Note: the PDK is modified. The flow below ran on ASAP7 with modified .lib files, in which the cells' delays, pin capacitances and power were randomly rescaled. The results are therefore not those of the original ASAP7. The other PDK files (.lef, .gds, wire RC) are unchanged.

## src/rtl/key_sched_pkg.sv

```systemverilog
// Shared types and helpers for the sequential round-key scheduler.
// Holds the PRESENT S-box, the FSM state encoding and the index-width helper.
package key_sched_pkg;

  typedef enum logic [1:0] {
    IDLE     = 2'd0,
    STREAM_F = 2'd1,
    FILL     = 2'd2,
    STREAM_R = 2'd3
  } state_t;

  function automatic int idx_width(input int n);
    return (n < 2) ? 1 : $clog2(n);
  endfunction

  function automatic logic [3:0] present_sbox(input logic [3:0] x);
    logic [3:0] y;
    case (x)
      4'h0: y = 4'hC;
      4'h1: y = 4'h5;
      4'h2: y = 4'h6;
      4'h3: y = 4'hB;
      4'h4: y = 4'h9;
      4'h5: y = 4'h0;
      4'h6: y = 4'hA;
      4'h7: y = 4'hD;
      4'h8: y = 4'h3;
      4'h9: y = 4'hE;
      4'hA: y = 4'hF;
      4'hB: y = 4'h8;
      4'hC: y = 4'h4;
      4'hD: y = 4'h7;
      4'hE: y = 4'h1;
      default: y = 4'h2;
    endcase
    return y;
  endfunction

endpackage

```

## src/rtl/key_step_unit.sv

```systemverilog
// Combinational key-state step: rotate left, S-box the top nibble,
// then XOR the round counter into the field starting at RC_LSB.
module key_step_unit
  import key_sched_pkg::*;
#(
  parameter int KEY_W  = 20,
  parameter int ROT    = 7,
  parameter int RC_W   = 3,
  parameter int RC_LSB = 4
) (
  input  logic [KEY_W-1:0] s,
  input  logic [RC_W-1:0]  i,
  output logic [KEY_W-1:0] s_next
);

  logic [KEY_W-1:0] rot;
  logic [KEY_W-1:0] sub;
  logic [KEY_W-1:0] rc_field;

  assign rot      = (s << ROT) | (s >> (KEY_W - ROT));
  assign rc_field = KEY_W'(i) << RC_LSB;

  always_comb begin
    sub = rot;
    sub[KEY_W-1 -: 4] = present_sbox(rot[KEY_W-1 -: 4]);
  end

  assign s_next = sub ^ rc_field;

endmodule

```

## src/rtl/key_schedule_seq.sv

```systemverilog
// Sequential round-key generator: streams k0..k(N-1) for encrypt, or fills a
// buffer and streams k(N-1)..k0 for decrypt, over a valid/ready handshake.
module key_schedule_seq
  import key_sched_pkg::*;
#(
  parameter int KEY_W  = 20,
  parameter int RK_W   = 16,
  parameter int NUM_RK = 8,
  parameter int ROT    = 7,
  parameter int RC_W   = 3,
  parameter int RC_LSB = 4,
  localparam int IDX_W = idx_width(NUM_RK)
) (
  input  logic             clk,
  input  logic             rst_n,
  input  logic             start,
  input  logic             decrypt,
  input  logic [KEY_W-1:0] master_key,
  input  logic             abort,
  output logic             rk_valid,
  input  logic             rk_ready,
  output logic [RK_W-1:0]  rk_data,
  output logic [IDX_W-1:0] rk_idx,
  output logic             rk_last,
  output logic             busy,
  output logic             done
);

  // Handshake: a key transfers on a rising edge where rk_valid & rk_ready;
  // while rk_valid & !rk_ready, rk_data/rk_idx/rk_last are held unchanged.
  localparam logic [IDX_W-1:0] LAST_IDX = IDX_W'(NUM_RK - 1);

  state_t           state;
  logic [IDX_W-1:0] idx;
  logic [IDX_W-1:0] idx_inc;
  logic [IDX_W-1:0] idx_dec;
  logic [KEY_W-1:0] key_s;
  logic [KEY_W-1:0] key_nxt;
  logic [RC_W-1:0]  rc;
  logic [RK_W-1:0]  rk_buf [NUM_RK];
  logic             hs;

  assign idx_inc = idx + IDX_W'(1);
  assign idx_dec = idx - IDX_W'(1);
  assign rc      = RC_W'(idx) + RC_W'(1);
  assign hs      = rk_valid & rk_ready;

  // One step unit shared by forward streaming and the decrypt fill pass.
  key_step_unit #(
    .KEY_W (KEY_W),
    .ROT   (ROT),
    .RC_W  (RC_W),
    .RC_LSB(RC_LSB)
  ) u_step (
    .s     (key_s),
    .i     (rc),
    .s_next(key_nxt)
  );

  always_ff @(posedge clk or negedge rst_n) begin
    if (!rst_n) begin
      state    <= IDLE;
      idx      <= '0;
      key_s    <= '0;
      rk_valid <= 1'b0;
      rk_data  <= '0;
      rk_idx   <= '0;
      rk_last  <= 1'b0;
      busy     <= 1'b0;
      done     <= 1'b0;
      for (int k = 0; k < NUM_RK; k++) rk_buf[k] <= '0;
    end else begin
      done <= 1'b0;
      if (abort && state != IDLE) begin
        state    <= IDLE;
        idx      <= '0;
        rk_valid <= 1'b0;
        rk_data  <= '0;
        rk_idx   <= '0;
        rk_last  <= 1'b0;
        busy     <= 1'b0;
      end else begin
        case (state)
          IDLE: begin
            if (start) begin
              key_s <= master_key;
              idx   <= '0;
              busy  <= 1'b1;
              if (decrypt) begin
                state <= FILL;
              end else begin
                state    <= STREAM_F;
                rk_valid <= 1'b1;
                rk_data  <= master_key[KEY_W-1 -: RK_W];
                rk_idx   <= '0;
                rk_last  <= 1'b0;
              end
            end
          end
          STREAM_F: begin
            if (hs) begin
              if (idx == LAST_IDX) begin
                state    <= IDLE;
                rk_valid <= 1'b0;
                rk_last  <= 1'b0;
                busy     <= 1'b0;
                done     <= 1'b1;
              end else begin
                key_s   <= key_nxt;
                idx     <= idx_inc;
                rk_data <= key_nxt[KEY_W-1 -: RK_W];
                rk_idx  <= idx_inc;
                rk_last <= (idx_inc == LAST_IDX);
              end
            end
          end
          FILL: begin
            rk_buf[idx] <= key_s[KEY_W-1 -: RK_W];
            key_s       <= key_nxt;
            if (idx == LAST_IDX) begin
              // The newest key is presented straight from the key state.
              state    <= STREAM_R;
              rk_valid <= 1'b1;
              rk_data  <= key_s[KEY_W-1 -: RK_W];
              rk_idx   <= LAST_IDX;
              rk_last  <= 1'b0;
            end else begin
              idx <= idx_inc;
            end
          end
          STREAM_R: begin
            if (hs) begin
              if (idx == '0) begin
                state    <= IDLE;
                rk_valid <= 1'b0;
                rk_last  <= 1'b0;
                busy     <= 1'b0;
                done     <= 1'b1;
              end else begin
                idx     <= idx_dec;
                rk_data <= rk_buf[idx_dec];
                rk_idx  <= idx_dec;
                rk_last <= (idx_dec == '0);
              end
            end
          end
          default: state <= IDLE;
        endcase
      end
    end
  end

endmodule

```

## config.mk

```make
export PLATFORM = asap7
export DESIGN_NAME = key_schedule_seq
export DESIGN_NICKNAME = d
export VERILOG_FILES = /design/src/rtl/key_sched_pkg.sv /design/src/rtl/key_step_unit.sv /design/src/rtl/key_schedule_seq.sv
export SDC_FILE = /design/constraint.sdc
export NUM_CORES = 1
export LEC_CHECK = 0
export ABC_AREA = 1
export BUFFER_PORTS_ARGS = -buffer_cell BUFx4_ASAP7_75t_R
export CAP_MARGIN = 20
export CORE_MARGIN = 1
export CORE_UTILIZATION = 47
export CORNER = WC
export DETAILED_ROUTE_END_ITERATION = 7
export PLACE_DENSITY = 0.75
export RECOVER_POWER = 50
export SLEW_MARGIN = 10
export SYNTH_ARGS = -nofsm -noshare
export SYNTH_HDL_FRONTEND = slang
export SYNTH_SLANG_ARGS = --single-unit
export WC_NLDM_LIB_FILES = /design/modified/asap7sc7p5t_AO_RVT_SS_nldm_211120.lib /design/modified/asap7sc7p5t_INVBUF_RVT_SS_nldm_220122.lib /design/modified/asap7sc7p5t_OA_RVT_SS_nldm_211120.lib /design/modified/asap7sc7p5t_SIMPLE_RVT_SS_nldm_211120.lib /design/modified/asap7sc7p5t_SEQ_RVT_SS_nldm_220123.lib
```

## constraint.sdc

```tcl
# times in ps, capacitances in fF
create_clock -name clk -period 580 [get_ports clk]
set_input_delay 116 -clock clk [delete_from_list [all_inputs] [get_ports clk]]
set_output_delay 116 -clock clk [all_outputs]
set_load 2 [all_outputs]
```

## asap7_excerpts/config.mk

```make
# Some lines of asap7/config.mk
# A value set with ?= is a default, which the design's own settings replace.
export DONT_USE_CELLS          = *x1p*_ASAP7* *xp*_ASAP7*
export DONT_USE_CELLS          += SDF* ICG*
export MIN_ROUTING_LAYER       ?= M2
export MIN_CLK_ROUTING_LAYER   ?= M4
export MAX_ROUTING_LAYER       ?= M7
```

## asap7_excerpts/tech.lef

```lef
# Some lines of asap7/lef/asap7_tech_1x_201209.lef
LAYER M2
  TYPE ROUTING ;
  DIRECTION HORIZONTAL ;
  WIDTH 0.018 ;
  PITCH 0.045 0.036 ;
END M2
LAYER M3
  TYPE ROUTING ;
  DIRECTION VERTICAL ;
  PITCH 0.036 ;
  WIDTH 0.018 ;
END M3
LAYER M4
  TYPE ROUTING ;
  DIRECTION HORIZONTAL ;
  PITCH 0.048 ;
  WIDTH 0.024 ;
END M4
LAYER M5
  TYPE ROUTING ;
  DIRECTION VERTICAL ;
  PITCH 0.048 ;
  WIDTH 0.024 ;
END M5
LAYER M6
  TYPE ROUTING ;
  DIRECTION HORIZONTAL ;
  PITCH 0.064 ;
  WIDTH 0.032 ;
END M6
LAYER M7
  TYPE ROUTING ;
  DIRECTION VERTICAL ;
  PITCH 0.064 ;
  WIDTH 0.032 ;
  TYPE ROUTING ;
  DIRECTION VERTICAL ;
END M7
# Some lines of asap7/lef/asap7sc7p5t_28_R_1x_220121a.lef
SITE asap7sc7p5t
  CLASS CORE ;
  SIZE 0.054 BY 0.270 ;
END asap7sc7p5t
```

## asap7_excerpts/setRC.tcl

```tcl
# Some lines of asap7/setRC.tcl
# kohm/um and fF/um, for estimates until the routed wires are extracted.
set_layer_rc -layer M2 -resistance 4.62311E-02 -capacitance 1.84542E-01
set_layer_rc -layer M3 -resistance 3.63251E-02 -capacitance 1.53955E-01
set_layer_rc -layer M4 -resistance 2.03083E-02 -capacitance 1.89434E-01
set_layer_rc -layer M5 -resistance 1.93005E-02 -capacitance 1.71593E-01
set_layer_rc -layer M6 -resistance 1.18619E-02 -capacitance 1.76146E-01
set_layer_rc -layer M7 -resistance 1.25311E-02 -capacitance 1.47030E-01
set_wire_rc -signal -resistance 3.23151E-02 -capacitance 1.73323E-01
set_wire_rc -clock -resistance 5.13971E-02 -capacitance 1.44549E-01
```

## asap7_excerpts/modified/cells.lib

```liberty
/* modified .lib (not the original values) */
/* Excerpt of the modified library that the flow read. It holds, for a selection of cell families,
   the type with the most instances after synthesis of the first run. It also covers part of the
   worst setup path after layout of the first run. Some of that path's arcs have their delay table,
   with only the index points near the path's slews and loads. Of an arc's conditions, only those
   that set its delay on the path are kept. The other tables are samples, cut to their first index
   points. All files have the units and conditions of the first. Other cells, attributes and tables
   are omitted. */
/* /design/modified/asap7sc7p5t_AO_RVT_SS_nldm_211120.lib (modified) */
library (asap7sc7p5t_AO_RVT_SS_nldm_211120) {
  delay_model : table_lookup;
  capacitive_load_unit (1,ff);
  leakage_power_unit : "1pW";
  time_unit : "1ps";
  voltage_unit : "1V";
  nom_voltage : 0.63;
  lu_table_template (delay_template_7x7_x1) {
    variable_1 : input_net_transition;
    variable_2 : total_output_net_capacitance;
  }
  cell (AO21x1_ASAP7_75t_R) {
    area : 0.08748;
    leakage_power () {
      value : 1771.08;
    }
    pin (Y) {
      direction : output;
      function : "(A1 * A2) + (B)";
      timing () {
        related_pin : "A1";
        timing_sense : positive_unate;
        timing_type : combinational;
        cell_rise (delay_template_7x7_x1) {
          index_1 ("5, 10, 20");
          index_2 ("0.72, 1.44, 2.88");
          values ( \
            "27.7194, 33.6178, 44.4852", \
            "29.1378, 35.0398, 45.9056", \
            "31.8814, 37.7448, 48.6142" \
          );
        }
      }
    }
    pin (A1) {
      direction : input;
      capacitance : 0.586537;
    }
    pin (A2) {
      direction : input;
      capacitance : 0.602207;
    }
    pin (B) {
      direction : input;
      capacitance : 0.603221;
    }
  }
}
/* /design/modified/asap7sc7p5t_INVBUF_RVT_SS_nldm_220122.lib (modified) */
library (asap7sc7p5t_INVBUF_RVT_SS_nldm_211120) {
  lu_table_template (delay_template_7x7_x1) {
    variable_1 : input_net_transition;
    variable_2 : total_output_net_capacitance;
  }
  cell (BUFx2_ASAP7_75t_R) {
    area : 0.0729;
    leakage_power () {
      value : 1848.18;
    }
    pin (Y) {
      direction : output;
      function : "A";
    }
    pin (A) {
      direction : input;
      capacitance : 0.562215;
    }
  }
  cell (BUFx3_ASAP7_75t_R) {
    area : 0.08748;
    pin (Y) {
      direction : output;
      function : "A";
      timing () {
        related_pin : "A";
        timing_sense : positive_unate;
        timing_type : combinational;
        cell_rise (delay_template_7x7_x1) {
          index_1 ("80, 160, 320");
          index_2 ("5.76, 11.52, 23.04");
          values ( \
            "53.7808, 66.3896, 90.8981", \
            "67.7355, 80.2903, 104.931", \
            "86.8528, 99.6653, 124.031" \
          );
        }
      }
    }
    pin (A) {
      direction : input;
      capacitance : 0.652355;
    }
  }
  cell (INVx1_ASAP7_75t_R) {
    area : 0.04374;
    leakage_power () {
      value : 813.232;
    }
    pin (Y) {
      direction : output;
      function : "!A";
      timing () {
        related_pin : "A";
        timing_sense : negative_unate;
        timing_type : combinational;
        cell_rise (delay_template_7x7_x1) {
          index_1 ("5, 10, 20");
          index_2 ("0.72, 1.44, 2.88");
          values ( \
            "14.904, 21.935, 35.818", \
            "17.5583, 24.6377, 38.5366", \
            "22.815, 30.0432, 43.9734" \
          );
        }
      }
    }
    pin (A) {
      direction : input;
      capacitance : 0.671369;
    }
  }
}
/* /design/modified/asap7sc7p5t_OA_RVT_SS_nldm_211120.lib (modified) */
library (asap7sc7p5t_OA_RVT_SS_nldm_211120) {
  lu_table_template (delay_template_7x7_x1) {
    variable_1 : input_net_transition;
    variable_2 : total_output_net_capacitance;
  }
  power_lut_template (power_template_7x7_x1) {
    variable_1 : input_transition_time;
    variable_2 : total_output_net_capacitance;
  }
  cell (OAI21x1_ASAP7_75t_R) {
    area : 0.11664;
    leakage_power () {
      value : 1851.93;
    }
    pin (Y) {
      direction : output;
      function : "(!A1 * !A2) + (!B)";
      timing () {
        related_pin : "A2";
        timing_sense : negative_unate;
        timing_type : combinational;
        cell_rise (delay_template_7x7_x1) {
          index_1 ("10, 20, 40");
          index_2 ("0.72, 1.44");
          values ( \
            "15.3909, 19.7359", \
            "17.7782, 22.1446", \
            "21.635, 26.573" \
          );
        }
      }
      internal_power () {
        related_pin : "B";
        when : "(!A1 * A2)";
        rise_power (power_template_7x7_x1) {
          index_1 ("5, 10, 20");
          index_2 ("0.72, 1.44, 2.88");
          values ( \
            "0.307169, 0.311013, 0.314385", \
            "0.301709, 0.305544, 0.310982", \
            "0.294346, 0.299512, 0.303136" \
          );
        }
      }
    }
    pin (A1) {
      direction : input;
      capacitance : 0.863722;
    }
    pin (A2) {
      direction : input;
      capacitance : 0.734468;
    }
    pin (B) {
      direction : input;
      capacitance : 0.98075;
    }
  }
}
/* /design/modified/asap7sc7p5t_SIMPLE_RVT_SS_nldm_211120.lib (modified) */
library (asap7sc7p5t_SIMPLE_RVT_SS_nldm_211120) {
  lu_table_template (delay_template_7x7_x1) {
    variable_1 : input_net_transition;
    variable_2 : total_output_net_capacitance;
  }
  power_lut_template (power_template_7x7_x1) {
    variable_1 : input_transition_time;
    variable_2 : total_output_net_capacitance;
  }
  cell (AND3x1_ASAP7_75t_R) {
    area : 0.08748;
    leakage_power () {
      value : 2729.12;
    }
    pin (Y) {
      direction : output;
      function : "(A * B * C)";
      timing () {
        related_pin : "A";
        timing_sense : positive_unate;
        timing_type : combinational;
        cell_rise (delay_template_7x7_x1) {
          index_1 ("5, 10, 20");
          index_2 ("0.72, 1.44");
          values ( \
            "39.8065, 47.0479", \
            "41.3091, 48.5078", \
            "44.7533, 51.9732" \
          );
        }
      }
    }
    pin (A) {
      direction : input;
      capacitance : 0.449908;
    }
    pin (B) {
      direction : input;
      capacitance : 0.419129;
    }
    pin (C) {
      direction : input;
      capacitance : 0.418481;
    }
  }
  cell (NAND2x1_ASAP7_75t_R) {
    area : 0.08748;
    leakage_power () {
      value : 1152.49;
    }
    pin (Y) {
      direction : output;
      function : "(!A) + (!B)";
      timing () {
        related_pin : "A";
        timing_sense : negative_unate;
        timing_type : combinational;
        cell_rise (delay_template_7x7_x1) {
          index_1 ("80, 160, 320");
          index_2 ("1.44, 2.88");
          values ( \
            "63.8289, 81.6688", \
            "86.857, 111.115", \
            "118.57, 152.086" \
          );
        }
      }
    }
    pin (A) {
      direction : input;
      capacitance : 0.776915;
    }
    pin (B) {
      direction : input;
      capacitance : 0.776533;
    }
  }
  cell (NOR2x1_ASAP7_75t_R) {
    area : 0.08748;
    leakage_power () {
      value : 1244.33;
    }
    pin (Y) {
      direction : output;
      function : "(!A * !B)";
      internal_power () {
        related_pin : "B";
        rise_power (power_template_7x7_x1) {
          index_1 ("5, 10, 20");
          index_2 ("0.72, 1.44, 2.88");
          values ( \
            "0.218457, 0.221636, 0.223382", \
            "0.2126, 0.216413, 0.219604", \
            "0.207875, 0.210977, 0.21574" \
          );
        }
      }
    }
    pin (A) {
      direction : input;
      capacitance : 0.714556;
    }
    pin (B) {
      direction : input;
      capacitance : 0.726297;
    }
  }
  cell (NOR3x1_ASAP7_75t_R) {
    area : 0.16038;
    pin (Y) {
      direction : output;
      function : "(!A * !B * !C)";
      timing () {
        related_pin : "C";
        timing_sense : negative_unate;
        timing_type : combinational;
        cell_fall (delay_template_7x7_x1) {
          index_1 ("80, 160, 320");
          index_2 ("0.72, 1.44, 2.88");
          values ( \
            "35.3319, 40.2422, 48.5482", \
            "49.8129, 56.5359, 67.9264", \
            "71.7428, 80.8052, 95.5451" \
          );
        }
      }
    }
    pin (A) {
      direction : input;
      capacitance : 0.939854;
    }
    pin (B) {
      direction : input;
      capacitance : 0.91105;
    }
    pin (C) {
      direction : input;
      capacitance : 0.876759;
    }
  }
  cell (OR3x1_ASAP7_75t_R) {
    area : 0.08748;
    leakage_power () {
      value : 1490.16;
    }
    pin (Y) {
      direction : output;
      function : "(A) + (B) + (C)";
      timing () {
        related_pin : "A";
        timing_sense : positive_unate;
        timing_type : combinational;
        cell_rise (delay_template_7x7_x1) {
          index_1 ("5, 10");
          index_2 ("0.72, 1.44");
          values ( \
            "20.5984, 25.8166", \
            "22.4657, 27.7097" \
          );
        }
      }
    }
    pin (A) {
      direction : input;
      capacitance : 0.61508;
    }
    pin (B) {
      direction : input;
      capacitance : 0.572211;
    }
    pin (C) {
      direction : input;
      capacitance : 0.572795;
    }
  }
  cell (TIEHIx1_ASAP7_75t_R) {
    area : 0.04374;
    leakage_power () {
      value : 2.00877;
    }
    pin (H) {
      direction : output;
      function : "1";
    }
  }
  cell (XOR2x2_ASAP7_75t_R) {
    area : 0.16038;
    leakage_power () {
      value : 4904.38;
    }
    pin (Y) {
      direction : output;
      function : "(A * !B) + (!A * B)";
      timing () {
        related_pin : "A";
        timing_sense : positive_unate;
        timing_type : combinational;
        when : "!B";
        cell_rise (delay_template_7x7_x1) {
          index_1 ("40, 80, 160, 320");
          index_2 ("11.52, 23.04, 46.08");
          values ( \
            "64.1662, 95.3518, 157.393", \
            "71.0814, 102.288, 164.348", \
            "81.5375, 112.896, 174.98", \
            "96.4429, 127.859, 190.175" \
          );
        }
      }
    }
    pin (A) {
      direction : input;
      capacitance : 0.813365;
    }
    pin (B) {
      direction : input;
      capacitance : 0.86511;
    }
  }
}
/* /design/modified/asap7sc7p5t_SEQ_RVT_SS_nldm_220123.lib (modified) */
library (asap7sc7p5t_SEQ_RVT_SS_nldm_220123) {
  lu_table_template (delay_template_7x7) {
    variable_1 : input_net_transition;
    variable_2 : total_output_net_capacitance;
  }
  power_lut_template (passive_power_template_7x1) {
    variable_1 : input_transition_time;
  }
  cell (DFFASRHQNx1_ASAP7_75t_R) {
    area : 0.37908;
    leakage_power () {
      value : 4805.27;
    }
    pin (QN) {
      direction : output;
      function : "IQN";
      timing () {
        related_pin : "CLK";
        timing_sense : non_unate;
        timing_type : rising_edge;
        cell_fall (delay_template_7x7) {
          index_1 ("10, 20, 40, 80");
          index_2 ("5.76, 11.52");
          values ( \
            "132.6, 166.937", \
            "136.477, 170.793", \
            "143.722, 178.075", \
            "155.35, 189.708" \
          );
        }
      }
    }
    pin (CLK) {
      direction : input;
      capacitance : 0.334166;
      internal_power () {
        when : "(!D * !RESETN * !SETN * !QN)";
        rise_power (passive_power_template_7x1) {
          index_1 ("5, 10, 20");
          values ( \
            "0.152833, 0.151701, 0.149908" \
          );
        }
      }
    }
    pin (D) {
      direction : input;
      capacitance : 0.406414;
    }
    pin (RESETN) {
      direction : input;
      capacitance : 0.542099;
    }
    pin (SETN) {
      direction : input;
      capacitance : 0.790336;
    }
    ff (IQN,IQNN) {
      clear : "!SETN";
      clocked_on : "CLK";
      next_state : "!D";
      preset : "!RESETN";
    }
  }
}
```

Results with the modified .lib:
After elaboration in Yosys (flattened, before gate mapping)
Memory sizes are Yosys's and may differ from the RTL's.
Cells that the tools add are included.
{"block": "word_totals", "ff_bits": 176, "output_inout_bits": 23, "mem_count": 1, "wordCells": 130, "rom_bits": 64}
{"memory": "(no name shown)", "words": 16, "word_bits": 4, "read_ports": 1, "rd_ports_with_merged_regs": 0, "wr": 0, "line_no": "key_sched_pkg.sv:18", "text": "case (x)"}
{"block": "op_classes", "bitwise": 6, "n_eq_ne": 17, "muxes": 68, "magnitude_cmp": 3, "reduce_logical": 16, "n_addsub": 2}
{"operator": "$mux W16", "n": 11}
{"operator": "$bwmux W128", "n": 1}
{"operator": "$pmux W16 S4", "n": 1}
{"operator": "$mux W20", "n": 3}
{"operator": "$pmux W20 S3", "n": 1}
{"operator": "$bmux W16 S3", "n": 1}
{"operator": "$demux W16 S3", "n": 1}
{"operator": "$mux W3", "n": 12}
{"operator": "$ne A3 B3 Y1 const B", "n": 9}
{"operator": "$pmux W3 S4", "n": 2}
{"operator": "$mux W1", "n": 22}
{"operator": "$or A20 B7 Y20", "n": 1}
{"operator": "$xor A20 B7 Y20", "n": 1}
{"operator": "$mux W2", "n": 8}
{"operator": "$reduce_and A7 Y1", "n": 2}
{"operator": "$reduce_and A6 Y1", "n": 2}
{"operator": "$reduce_and A5 Y1", "n": 2}
{"operator": "$ge A4 B4 Y1 const B", "n": 2}
{"operator": "$not A3 Y4", "n": 2}
{"operator": "$pmux W1 S4", "n": 2}
{"operator": "$pmux W2 S4", "n": 1}
{"operator": "$eq A3 B3 Y1 const B", "n": 2}
{"operator": "$logic_not A3 Y1", "n": 2}
{"operator": "$ne A2 B2 Y1 const B", "n": 3}
{"operator": "other kinds (16)", "n": 18}

Depth between registers and ports, before layout
Gate-level depths: netlist of the first run.
{"block": "depth", "depth_word": 9, "mapped_depth": 10, "ltp_nobuf": 9}

Hierarchy
A second synthesis of the first run with hierarchy kept.
{"block": "unflattened", "hier_cells": 1128, "area_unflattened_um2": 155.889}
{"module": "key_schedule_seq", "cells_per_inst": 1085, "instances": 1, "area_each_um2": 151.545, "seq_area_each_um2": 66.718}
{"module": "key_step_unit", "cells_per_inst": 43, "instances": 1, "area_each_um2": 4.345, "seq_area_each_um2": 0.000}

Worst setup path before layout of the first run
OpenSTA, ideal clock, no wires.
{"block": "synth_path", "kind": "register to register", "from": "register state[0]", "to": "register rk_data[0]", "path_stages_with_launch": 11, "path_buffers": 1, "setup_slack_ps": 71.0, "required_ps": 542.3, "arrival_ps": 471.3, "setup_time_ps": 37.7, "path_cell_list": "DFFASRHQNx1 -> INVx3 -> NOR2x2 -> INVx2 -> NOR2x2 -> INVx3 -> OAI21x1 -> NOR2x2 -> NAND2x2 -> BUFx6f -> OAI21x1"}
{"block": "synth_via", "elab_chain_len": 4, "word_cells_on_any_way": 16, "cone_classes": "10 x eq/ne; 2 x mux; 4 x reduce/logical"}
{"item": "start: declaration", "line_no": "key_schedule_seq.sv:33", "text": "state_t state;"}
{"item": "start signal: assignment", "line_no": "key_schedule_seq.sv:62", "text": "state <= IDLE;"}
{"item": "start signal: assignment", "line_no": "key_schedule_seq.sv:75", "text": "state <= IDLE;"}
{"item": "start signal: assignment", "line_no": "key_schedule_seq.sv:90", "text": "state <= FILL;"}
{"item": "$reduce_bool A2 Y1", "line_no": "key_schedule_seq.sv:74", "text": "if (abort && state != IDLE) begin"}
{"item": "$logic_and A1 B1 Y1", "line_no": "key_schedule_seq.sv:74"}
{"item": "$ne A3 B3 Y1 (no line)"}
{"item": "$reduce_and A7 Y1 (no line)"}
{"item": "end signal: assignment", "line_no": "key_schedule_seq.sv:94", "text": "rk_data <= master_key[KEY_W-1 -: RK_W];"}
{"item": "end signal: assignment", "line_no": "key_schedule_seq.sv:111", "text": "rk_data <= key_nxt[KEY_W-1 -: RK_W];"}
{"item": "end signal: assignment", "line_no": "key_schedule_seq.sv:124", "text": "rk_data <= key_s[KEY_W-1 -: RK_W];"}
{"item": "end: declaration", "line_no": "key_schedule_seq.sv:22", "text": "output logic [RK_W-1:0] rk_data,"}
Parallel ways exist; a longest one is shown, timed or not.
A chain may end at the register's enable or synchronous reset.

Final worst setup path of the first run
{"block": "layout_path", "from": "register idx[0]", "to": "register rk_data[14]"}
{"block": "layout_via", "elab_chain_len": 9, "word_cells_on_any_way": 15, "cone_classes": "1 x add/sub; 4 x eq/ne; 7 x mux; 1 x bitwise; 2 x reduce/logical"}
{"item": "start: declaration", "line_no": "key_schedule_seq.sv:34", "text": "logic [IDX_W-1:0] idx;"}
{"item": "start signal: assignment", "line_no": "key_schedule_seq.sv:110", "text": "idx <= idx_inc;"}
{"item": "start signal: assignment", "line_no": "key_schedule_seq.sv:128", "text": "idx <= idx_inc;"}
{"item": "start signal: assignment", "line_no": "key_schedule_seq.sv:140", "text": "idx <= idx_dec;"}
{"item": "$sub A3 B1 Y3", "line_no": "key_schedule_seq.sv:44", "text": "assign idx_dec = idx - IDX_W'(1);"}
{"item": "$not A3 Y4 (implied by the code)", "line_no": "key_schedule_seq.sv:141", "text": "rk_data <= rk_buf[idx_dec];"}
{"item": "$bmux W16 S3", "line_no": "key_schedule_seq.sv:141"}
{"item": "$mux W16 (implied by the code) (2 in a row)", "line_no": "key_schedule_seq.sv:141"}
{"item": "$mux W16", "line_no": "key_schedule_seq.sv:133", "text": "if (idx == '0) begin"}
{"item": "$mux W16", "line_no": "key_schedule_seq.sv:132", "text": "if (hs) begin"}
{"item": "$pmux W16 S4", "line_no": "key_schedule_seq.sv:83", "text": "case (state)"}
{"item": "$mux W16", "line_no": "key_schedule_seq.sv:74"}
{"item": "end signal: assignment", "line_no": "key_schedule_seq.sv:94"}
{"item": "end signal: assignment", "line_no": "key_schedule_seq.sv:124"}
{"item": "end signal: assignment", "line_no": "key_schedule_seq.sv:141"}
Parallel ways exist; a longest one is shown, timed or not. The select of a mux whose other input is x is not followed.

Use of the excerpt's cells after synthesis of the first run
{"lib_cell": "NOR2x1", "n": 249, "total_area_um2": 21.783}
{"lib_cell": "DFFASRHQNx1", "n": 176, "total_area_um2": 66.718}
{"lib_cell": "AO21x1", "n": 153, "total_area_um2": 13.384}
{"lib_cell": "OAI21x1", "n": 125, "total_area_um2": 14.580}
{"lib_cell": "BUFx2", "n": 69, "total_area_um2": 5.030}
{"lib_cell": "INVx1", "n": 67, "total_area_um2": 2.931}
{"lib_cell": "NOR3x1", "n": 23, "total_area_um2": 3.689}
{"lib_cell": "NAND2x1", "n": 23, "total_area_um2": 2.012}
{"lib_cell": "AND3x1", "n": 14, "total_area_um2": 1.225}
{"lib_cell": "XOR2x2", "n": 8, "total_area_um2": 1.283}
{"lib_cell": "OR3x1", "n": 3, "total_area_um2": 0.262}
{"lib_cell": "BUFx3", "n": 1, "total_area_um2": 0.087}
{"lib_cell": "TIEHIx1", "n": 1, "total_area_um2": 0.044}
{"lib_cell": "other types (15)", "n": 131, "total_area_um2": 16.534}
{"lib_cell": "total", "n": 1043, "total_area_um2": 149.562}

Slew, load and delay along the final worst setup path of the first run
Extracted parasitics: loads include the wires, and delays are computed at the effective capacitance, not at the whole load.
{"block": "layout_path_start", "kind": "register to register", "launch_clk_at_ps": 129.0}
{"lib_cell": "DFFASRHQNx1", "pins": "CLK to QN", "edge_in_out": "rise to fall", "input_wire_delay_ps": 0.0, "input_slew_ps": 24.8, "fanout": 8, "load_fF": 7.62, "arc_delay_ps": 149.0}
{"lib_cell": "NAND2x1", "pins": "A to Y", "edge_in_out": "fall to rise", "input_wire_delay_ps": 0.5, "input_slew_ps": 113.2, "fanout": 2, "load_fF": 1.65, "arc_delay_ps": 76.4}
{"lib_cell": "BUFx3", "pins": "A to Y", "edge_in_out": "rise to rise", "input_wire_delay_ps": 0.1, "input_slew_ps": 83.6, "fanout": 19, "load_fF": 20.98, "arc_delay_ps": 84.3}
{"lib_cell": "XOR2x2", "pins": "A to Y", "edge_in_out": "rise to rise", "input_wire_delay_ps": 2.6, "input_slew_ps": 112.4, "fanout": 16, "load_fF": 20.03, "arc_delay_ps": 96.1}
{"lib_cell": "NOR3x1", "pins": "C to Y", "edge_in_out": "rise to fall", "input_wire_delay_ps": 4.1, "input_slew_ps": 134.1, "fanout": 1, "load_fF": 1.01, "arc_delay_ps": 47.6}
{"lib_cell": "OAI21x1", "pins": "A1 to Y", "edge_in_out": "fall to rise", "input_wire_delay_ps": 0.1, "input_slew_ps": 44.5, "fanout": 1, "load_fF": 0.77, "arc_delay_ps": 24.5}
{"lib_cell": "NOR2x1", "pins": "B to Y", "edge_in_out": "rise to fall", "input_wire_delay_ps": 0.1, "input_slew_ps": 28.7, "fanout": 1, "load_fF": 1.70, "arc_delay_ps": 20.8}
{"lib_cell": "OAI21x1", "pins": "A2 to Y", "edge_in_out": "fall to rise", "input_wire_delay_ps": 0.2, "input_slew_ps": 24.4, "fanout": 1, "load_fF": 0.51, "arc_delay_ps": 17.3}
{"block": "layout_path_end", "arrival_ps": 652.8, "required_ps": 668.7, "setup_slack_ps": 15.9}

Results with the modified .lib:
==> results.toml, run 1 <==
[run_status]
status = "finished, final reports clean"

[synth]
synth.avg_cell_area_um2 = 0.143
synth_top_area_frac = 0.446
seq_area_frac_synth = 0.446
synth-seq-cells = 176
yosys.area.top_type = "DFFASRHQNx1"
yosys-top-cells-area = "DFFASRHQNx1 (45%), NOR2x1 (15%), OAI21x1 (9.7%)"
ys_types = 28
yosysWarnings = 1
syn-instance-count = 1043
syn_area_um2 = 150

[hold_path]
whs_path_depth = 3
hold_start = "decrypt"
holdPathEnd = "state[0]$_DFFE_PN0P_"
hold_class = "in2reg"

[power_and_ir_drop]
ir_drop_v = 0.00305
power_density_mw_per_mm2 = 9250
total_leakage_power_nw = 1630

[setup_path]
worstPathMaxFanout = 19
cp-end-kind = "register"
worstPathArrival_ps = 653
r2r_slack_ps = 16
r2r_cells = 7
cp.required_ps = 669
start_kind = "register"
critPathMaxStageDelay_ps = 149
path_cells = "NAND2x1, BUFx3, XOR2x2, NOR3x1, OAI21x1, NOR2x1, OAI21x1"
timing.rr.start = "idx[0]$_DFFE_PN0P_"
crit_top_cell = "OAI21x1"
regToRegEndpoint = "rk_data[14]$_DFFE_PN0P_"
path_class = "reg2reg"
cp_slowest_cell = "DFFASRHQNx1"

[finish]
fin_area_um2 = 169
mostFrequentLayoutCells = "NOR2x1 (250), DFFASRHQNx1 (176), TIEHIx1 (176)"
finalNetCount = 1292
final_common_cell = "NOR2x1"
antenna_cells = 0
fillers = 1564
drive_gt1_frac = 0.156
syn_to_final_growth_pct = 13.3

[sta]
slew_viol_final = 0
hold_violations = 0
slew_headroom = 0.204
finalCriticalPeriod_ps = 564
period_share = 0.973
skew_ps = 8.35
setup_viol = 0
rsz0062_at_grt = "false"
final.setup.tns_ps = 0
fmax_mhz = 1770
tightest_slew_ps = 255

[floorplan]
dieArea_um2 = 394
ios = 49
start_util = 0.480
die_width_um = 19.8
core_um2 = 312
die_y_um = 19.8
rows = 65

[grt]
grt_pass1_vias = 9088
grt_pass1_wl_um = 4920
m2_usage = 0.246
grt_busiest_layer = "M2"
grtUsagem4 = 0.0218
grt_max_degree = 99
grt.overflow.total = 0
m3_usage = 0.200
grt_use_total = 0.0998

[clock_tree]
root_buffer = "BUFx4"
cts-htree-levels = 4
cts.clk_slew.worst_paths_ps = 25
numCtsBuffers = 17
cts_sinks = 176
clk_latency_ps = 130
cts_tree = "built"
cts_resized = 0
clock_path_buffers = 2

[place]
dpl_cell_area_um2 = 164
hpwl_um = 2140
gp_congestion = 0.565
io_buffers = 48

[route]
drt-pass1-iter-count = 3
drt_iter0_drc = 273
wl_um = 3140
detail-route-antenna-nets = 0
wl_per_cell_um = 2.23
drcViolationCount = 0
num_vias = 10200
viasPerCell = 7.22

[flow_run]
maxCapViolations = 0
-- timing repair --
| item | in CTS | in global routing |
|---|---|---|
| hold endpoints to repair | 0 | 26 |
| endpoints found under the setup margin | 0 | 1 |
| setup buffers | 0 | 4 |
| hold buffers | 0 | 1 |
-- final cells by class --
cell class / count / area (um^2) / share of cell area
Multi-Input combinational cell: 715 / 73.5 / 0.433
Sequential cell: 176 / 66.7 / 0.394
Timing Repair Buffer: 103 / 9.42 / 0.0556
Tie cell: 176 / 7.70 / 0.0454
Clock buffer: 21 / 4.13 / 0.0243
Tap cell: 130 / 3.79 / 0.0224
Inverter: 77 / 3.60 / 0.0212
Clock inverter: 11 / 0.671 / 0.00396
-- worst max path at each step --
| stage | start | to | slack (ps) |
|---|---|---|---|
| finish | idx[0]$_DFFE_PN0P_ | rk_data[14]$_DFFE_PN0P_ | 16 |
| global route | state[1]$_DFFE_PN0P_ | key_s[3]$_DFFE_PN0P_ | 6 |
| CTS | idx[0]$_DFFE_PN0P_ | rk_data[15]$_DFFE_PN0P_ | 22 |
| detailed placement | idx[0]$_DFFE_PN0P_ | rk_data[15]$_DFFE_PN0P_ | 28 |
| global placement | idx[0]$_DFFE_PN0P_ | rk_data[15]$_DFFE_PN0P_ | 32 |
| floorplan | state[0]$_DFFE_PN0P_ | rk_data[0]$_DFFE_PN0P_ | 71 |
-- cell usage after synthesis --
master	instances
NAND2x1	23
NAND3x1	1
BUFx3	1
NOR3x2	1
INVx2	5
AO21x1	153
TIEHIx1	1
OR3x1	3
XOR2x2	8
BUFx6f	4
OR2x2	1
INVx1	67
OAI21x1	125
AOI22x1	7
NOR2x1	249
AOI21x1	17
AOI211x1	10
OA21x2	34
OAI22x1	32
OA211x2	2
NOR2x2	6
AND3x1	14
BUFx2	69
NOR3x1	23
NAND2x2	4
AND2x2	2
INVx3	5
DFFASRHQNx1	176
-- through the flow --
stage	utilization	cells	total power, mW	setup slack [ps]	hold WS [ps]
4_1_cts	0.542	1402	1.55	21.6	23.3
3_3_place_gp	0.527	1370	1.31	31.6	107
5_1_grt	0.544	1409	1.63	5.73	21.1
6_report	0.544	1409	1.57	15.9	26.8
3_5_place_dp	0.527	1370	1.31	27.7	108
2_1_floorplan	-	1218	1.16	71.0	86.3
-- flip-flops by register name, indices dropped and copies added (netlist names), 2 cells and up --
register	cells
state	2
key_s	20
idx	3
rk_idx	3
rk_data	16
rk_buf	128
-- critical path: cells and delay by family, from the launching register on --
kind                   cells  cell delay (ps)
AO/OA/AOI/OAI              2               42
XOR/XNOR                   1               96
buffers and inverters      1               84
flip-flops                 1              149
AND/OR/NAND/NOR            3              145
-- report_power, final --
group / internal [mW] / switching [mW]
registers: 0.313 / 0.0823
clock network: 0.143 / 0.0933
logic: 0.421 / 0.514
-- cell families (layout without fill, tap and decap cells) --
| group | Yosys count | after routing | synth area share |
|---|---|---|---|
| and+or+nand+nor | 327 | 327 | 0.208 |
| buffers and inverters | 151 | 212 | 0.0621 |
| other | 1 | 176 | 0.000292 |
| AOI/OAI and AO/OA | 380 | 380 | 0.275 |
| DFF | 176 | 176 | 0.446 |
| xor gates and xnor gates | 8 | 8 | 0.00858 |
-- metal layers --
layer | share of wire | wire length (um)
M7 | 0 | 0
M3 | 0.50 | 1560
M4 | 0.12 | 383
M5 | 0.017 | 53
M6 | 0 | 0
M2 | 0.36 | 1140
No activity file was read; power rests on OpenSTA's default activity.
==> run 2, diff against run 1 <==
Settings changed: PLACE_DENSITY 0.75 to 0.66, TNS_END_PERCENT from default to 50.
Results with the modified .lib:
==> run 2 against run 1 <==
The run now ends with max-slew violations unresolved. Combinational power up 0.6%. Critical path depth is 2 higher. Sequential power about the same. Flip-flop and latch count unchanged. Critical endpoint is now rk_data[6]$_DFFE_PN0P_. Final area decreased by 0.21%. Total power about the same.
==> results.toml, run 2 (synthesis results as in run 1) <==
[finish]
final_common_cell = "NOR2x1"
fin_area_um2 = 169
finalNetCount = 1288
largest_register_ffs = 128
drive_gt1_frac = 0.155
syn_to_final_growth_pct = 13.1
fillers = 1686
regMostFlops = "rk_buf"
mostFrequentLayoutCells = "NOR2x1 (250), DFFASRHQNx1 (176), TIEHIx1 (176)"
antenna_cells = 0
biggestRegsByFlops = "rk_buf (128), key_s (20), rk_data (16)"

[setup_path]
crit_top_cell = "NOR2x2"
path_cells = "INVx3, NOR2x2, INVx2, NOR2x2, INVx3, OAI21x1, NOR2x2, NAND2x2, OAI21x1"
cp.required_ps = 669
crit_cells = 9
worstPathArrival_ps = 644
r2r_cells = 9
timing.rr.start = "state[0]$_DFFE_PN0P_"
crit_path_start = "state[0]$_DFFE_PN0P_"
path_class = "reg2reg"
cp_slowest_cell = "DFFASRHQNx1"
start_kind = "register"
critPathMaxStageDelay_ps = 132
path_buf_inv = 3
cpLargestDelayFamily = "simple AND/OR/NAND/NOR gates"
regToRegEndpoint = "rk_data[6]$_DFFE_PN0P_"
worstPathMaxFanout = 17
r2r_slack_ps = 24
cp-end-kind = "register"
crit_path_end = "rk_data[6]$_DFFE_PN0P_"

[flow_run]
maxCapViolations = 0

[sta]
slew_headroom = -0.266
fmax_mhz = 1800
period_share = 0.958
tightest_slew_ps = 405
hold_violations = 0
setup_slack_ps = 24.3
skew_ps = 9.75
slew_viol_final = 133
final.setup.tns_ps = 0
finalCriticalPeriod_ps = 556
rsz0062_at_grt = "false"
setup_viol = 0

[route]
wl_um = 3460
dr_wl_m3_um = 1670
drt-pass1-iter-count = 4
viasPerCell = 7.45
drt_iter0_drc = 213
wl_m4_um = 406
wl_per_cell_um = 2.46
detail-route-antenna-nets = 0
num_vias = 10500
drcViolationCount = 0
drt-m2-wl_um = 1340

[clock_tree]
cts_setup_buffers = 0
cts_tree = "built"
numCtsBuffers = 17
cts_sinks = 176
root_buffer = "BUFx4"
clock_path_buffers = 2
cts.clk_slew.worst_paths_ps = 24
cts-htree-levels = 4
clk_latency_ps = 131

[grt]
grt_use_total = 0.110
grt_pass1_wl_um = 5260
grt_max_degree = 104
grt_pass1_vias = 9090
grt.overflow.total = 0

[floorplan]
ios = 49
rows = 65
start_util = 0.480
core_um2 = 312
die_y_um = 19.8
die_width_um = 19.8
dieArea_um2 = 394

[power_and_ir_drop]
total_leakage_power_nw = 1640
power_density_mw_per_mm2 = 9270
ir_drop_v = 0.00341
finalPower_mw = 1.57

[hold_path]
hold_class = "in2reg"

[run_status]
violations = "max-slew violations"
status = "complete, but fails checks"

[place]
gp_congestion = 0.570
dpl_cell_area_um2 = 165
dp_slack_ps = 18.8
io_buffers = 48
hpwl_um = 2310
-- run 2: worst min path at each step --
stage / to / startpoint / cells after the start
after floorplan: busy$_DFFE_PN0P_ / rst_n / 0
after global placement: rk_data[15]$_DFFE_PN0P_ / rk_data[15]$_DFFE_PN0P_ / 3
after detailed placement: key_s[19]$_DFFE_PN0P_ / key_s[19]$_DFFE_PN0P_ / 2
after CTS: key_s[2]$_DFFE_PN0P_ / rst_n / 1
after global routing: state[0]$_DFFE_PN0P_ / decrypt / 3
final: state[0]$_DFFE_PN0P_ / decrypt / 3
-- run 2: report_power, final --
part           internal (mW)  total, mW  switching (mW)  leakage (nW)
Clock                  0.135      0.232          0.0965          88.4
Sequential             0.313      0.394          0.0804           541
Combinational          0.420      0.942           0.522          1010
-- run 2: routing by layer --
metal	GRT usage	share of wire	up-vias
M7	0	0	-
M6	0	0	0
M5	0.0173	0.013	0
M4	0.0319	0.12	48
M3	0.212	0.48	665
M2	0.276	0.39	6031
M1	-	-	3722
-- run 2: worst reg2reg max path: stages, from the launching register on --
cell,delay (ps)
DFFASRHQNx1,132
INVx3,46
NOR2x2,34
INVx2,38
NOR2x2,35
INVx3,43
OAI21x1,28
NOR2x2,30
NAND2x2,82
OAI21x1,47
-- run 2: layout make-up --
class / instances / area, um^2 / share of cell area
Multi-Input combinational cell: 715 / 73.5 / 0.434
Sequential cell: 176 / 66.7 / 0.394
Timing Repair Buffer: 99 / 9.24 / 0.0547
Tie cell: 176 / 7.70 / 0.0455
Clock buffer: 21 / 3.89 / 0.0230
Tap cell: 130 / 3.79 / 0.0224
Inverter: 77 / 3.62 / 0.0214
Clock inverter: 11 / 0.714 / 0.00422
-- run 2: through the flow --
step	std cells	utilization	hold slack [ps]
after floorplan	1218	-	86.3
after global placement	1370	0.528	107
after detailed placement	1370	0.528	108
after CTS	1402	0.543	6.63
after global routing	1405	0.542	19.8
final	1405	0.542	25.2
-- run 2: repair_timing --
item | in CTS | in global routing
hold buffers | 0 | 2
endpoints found under the setup margin | 0 | 2
hold endpoints to repair | 0 | 45
resized for setup | 0 | 1
==> run 3, diff against run 2 <==
Settings changed: ABC_AREA 1 to default.
Results with the modified .lib:
==> run 3 against run 2 <==
The run still ends with max-slew violations unresolved. Global-route usage is 0.55 points higher. Via count increased by 3.1%. Fmax shrank 2.6%. Total power fell by 0.39%. Final area decreased by 1.8%. Synthesized cell count decreased by 2.4%. Flip-flop and latch count did not move. Critical path depth decreased by 1. Sequential power rose by 8.1%. Worst hold slack gained 13 ps. Routed wire length is 4.2% higher. Combinational power is 4.0% lower. Critical path type unchanged. Largest power group unchanged.
==> results.toml, run 3 <==
[finish]
drive_gt1_frac = 0.327
finalNetCount = 1278
mostFrequentLayoutCells = "DFFASRHQNx1 (176), TIEHIx1 (176), NAND2x1 (151)"
regMostFlops = "rk_buf"
antenna_cells = 0
biggestRegsByFlops = "rk_buf (128), key_s (20), rk_data (16)"
syn_to_final_growth_pct = 14.4
instances_no_fill = 1393
largest_register_ffs = 128

[sta]
rsz0062_at_grt = "true"
slew_headroom = -1.19
period_share = 0.983
tightest_slew_ps = 701
hold_violations = 0
finalCriticalPeriod_ps = 570
fmax_mhz = 1750
setup_viol = 0
skew_ps = 9.37
slew_viol_final = 122

[setup_path]
cp_slowest_cell = "DFFASRHQNx1"
worstPathArrival_ps = 666
path_class = "reg2reg"
cpLargestDelayFamily = "buffers and inverters"
cp-end-kind = "register"
path_cells = "BUFx6f, INVx3, BUFx6f, AO21x1, AOI211x1, AND3x1, AO221x1, AO22x2"
start_kind = "register"
r2r_slack_ps = 10
path_buf_inv = 3
crit_top_cell = "BUFx6f"
critPathMaxStageDelay_ps = 114
worstPathMaxFanout = 69
cp.required_ps = 676

[floorplan]
die_width_um = 19.6
start_util = 0.480
dieArea_um2 = 383
ios = 49
core_um2 = 302
die_y_um = 19.6
rows = 64

[synth]
seq_area_frac_synth = 0.460
synth-seq-cells = 176
synth.avg_cell_area_um2 = 0.143
yosys-top-cells-area = "DFFASRHQNx1 (46%), NAND2x1 (9.1%), OA21x2 (8.2%)"
synth.most_common_cell = "DFFASRHQNx1"
async_flop_share = 1.00
syn-instance-count = 1018
synthFlopType = "DFFASRHQNx1"
synth_top_area_frac = 0.460
yosysWarnings = 1
ys_top_cells_by_count = "DFFASRHQNx1 (176), NAND2x1 (151), OA21x2 (117), AO21x1 (93), INVx1 (77)"
syn_area_um2 = 145
yosys.area.top_type = "DFFASRHQNx1"
ys_types = 34

[route]
wl_per_cell_um = 2.59
drt-m2-wl_um = 1330
detail-route-antenna-nets = 0
dr_wl_m3_um = 1760
drt-pass1-iter-count = 4
drcViolationCount = 0
viasPerCell = 7.75
drt_iter0_drc = 340
wl_um = 3600
num_vias = 10800
route.top_layer_used = "M5"
wl_m4_um = 441

[power_and_ir_drop]
total_leakage_power_nw = 1820
clkPwrFrac = 0.148
p_sw_mw = 0.627
power_density_mw_per_mm2 = 9410
seq_power_share = 0.273
cellInternalPower_mw = 0.933
ir_drop_v = 0.00321
power_switching_share = 0.401
finalPower_mw = 1.56
power.share.combinational = 0.579

[clock_tree]
cts-htree-levels = 4
cts_sinks = 176
cts.clk_slew.worst_paths_ps = 24
numCtsBuffers = 17
root_buffer = "BUFx4"
clk_latency_ps = 132
clock_path_buffers = 2
cts_tree = "built"

[place]
gp_congestion = 0.614
placed_cells = 1359
io_buffers = 48
hpwl_um = 2480

[grt]
grt_max_degree = 122
grt_pass1_wl_um = 5440
grt.overflow.total = 0
grt_use_total = 0.115
grt_pass1_vias = 9269

[run_status]
status = "complete, but fails checks"
violations = "max-slew violations"

[hold_path]
hold_class = "in2reg"

[flow_run]
maxCapViolations = 0
## run 3: cell types whose count changed after synthesis, moves of 11 or more
cell     delta
OR3x1      +11
OA211x2    +53
NOR3x1     -23
OAI22x1    -31
AOI21x1    +33
OAI21x1    -99
AND2x2     +19
AO21x1     -60
OA21x2     +83
OR2x2      +29
NAND2x1   +128
AND3x1     +22
AO222x2    +11
NOR2x1    -227
## run 3: tightest hold or removal path, stage by stage
cell and delay, ps:
BUFx4 29, OR2x2 31, AOI22x1 16
## run 3: path summary, 6_finish.rpt
kind,to,start,cells after the start
max in group asynchronous,rk_data[14]$_DFFE_PN0P_,rst_n,3
setup / recovery,rk_data[12]$_DFFE_PN0P_,idx[1]$_DFFE_PN0P_,8
hold / removal,state[0]$_DFFE_PN0P_,decrypt,3
min in group asynchronous,rk_buf[51]$_DFFE_PN0P_,rst_n,2
hold reg to reg,busy$_DFFE_PN0P_,busy$_DFFE_PN0P_,1
setup reg to reg,rk_data[12]$_DFFE_PN0P_,idx[1]$_DFFE_PN0P_,8
## run 3: what timing repair did
item                                    4_1_cts  5_1_grt
hold endpoints to repair                     55        0
gates resized for setup                       0        2
endpoints found under the setup margin        0       14
setup buffers                                 0        1
hold buffers                                  1        0
## run 3: layer usage
metal / GRT usage / up-vias
M5: 0.0212 / 0
M6: 0 / 0
M4: 0.0375 / 68
M1: - / 3772
M2: 0.286 / 6181
M7: 0 / -
M3: 0.222 / 768
## run 3: final cells by class
| type | instances | area [um^2] |
|---|---|---|
| tie cells | 176 | 7.70 |
| clock inverters | 11 | 0.714 |
| well taps | 128 | 3.73 |
| flip-flops and latches | 176 | 66.7 |
| repair buffers | 124 | 11.2 |
| clock buffers | 21 | 3.89 |
| inverters | 80 | 3.63 |
| multi-input cells | 677 | 68.5 |
| fillers | 1597 | 136 |
## run 3: logic make-up (layout without fill, tap and decap cells)
| logic type | after synthesis | after routing | share of synthesized area |
|---|---|---|---|
| flip-flops | 176 | 176 | 0.460 |
| AO/OA/AOI/OAI | 385 | 385 | 0.290 |
| buffers and inverters | 164 | 236 | 0.0686 |
| XOR/XNOR | 10 | 10 | 0.0110 |
| other | 1 | 176 | 0.000301 |
| AND/OR/NAND/NOR | 282 | 282 | 0.171 |
## run 3: power groups by stage
stage	Clock, mW	Combinational (mW)	Sequential [mW]
finish	0.232	0.904	0.426
global route	0.242	0.944	0.434
CTS	0.234	0.898	0.425
detailed placement	0	0.895	0.429
global placement	0	0.889	0.428
floorplan	0	0.731	0.411
## run 3: stage by stage
| step | hold slack [ps] | instance area [um^2] | setup WS (ps) | TNS [ps] | util |
|---|---|---|---|---|---|
| final | 38.0 | 166 | 9.76 | 0 | 0.549 |
| after global routing | 31.6 | 166 | -4.21 | -6.95 | 0.549 |
| after CTS | 11.4 | 166 | 2.96 | 0 | 0.549 |
| after detailed placement | 84.4 | 161 | 8.07 | 0 | 0.534 |
| after global placement | 82.1 | 161 | 6.92 | 0 | 0.534 |
| after floorplan | 79.8 | 153 | 62.4 | 0 | - |
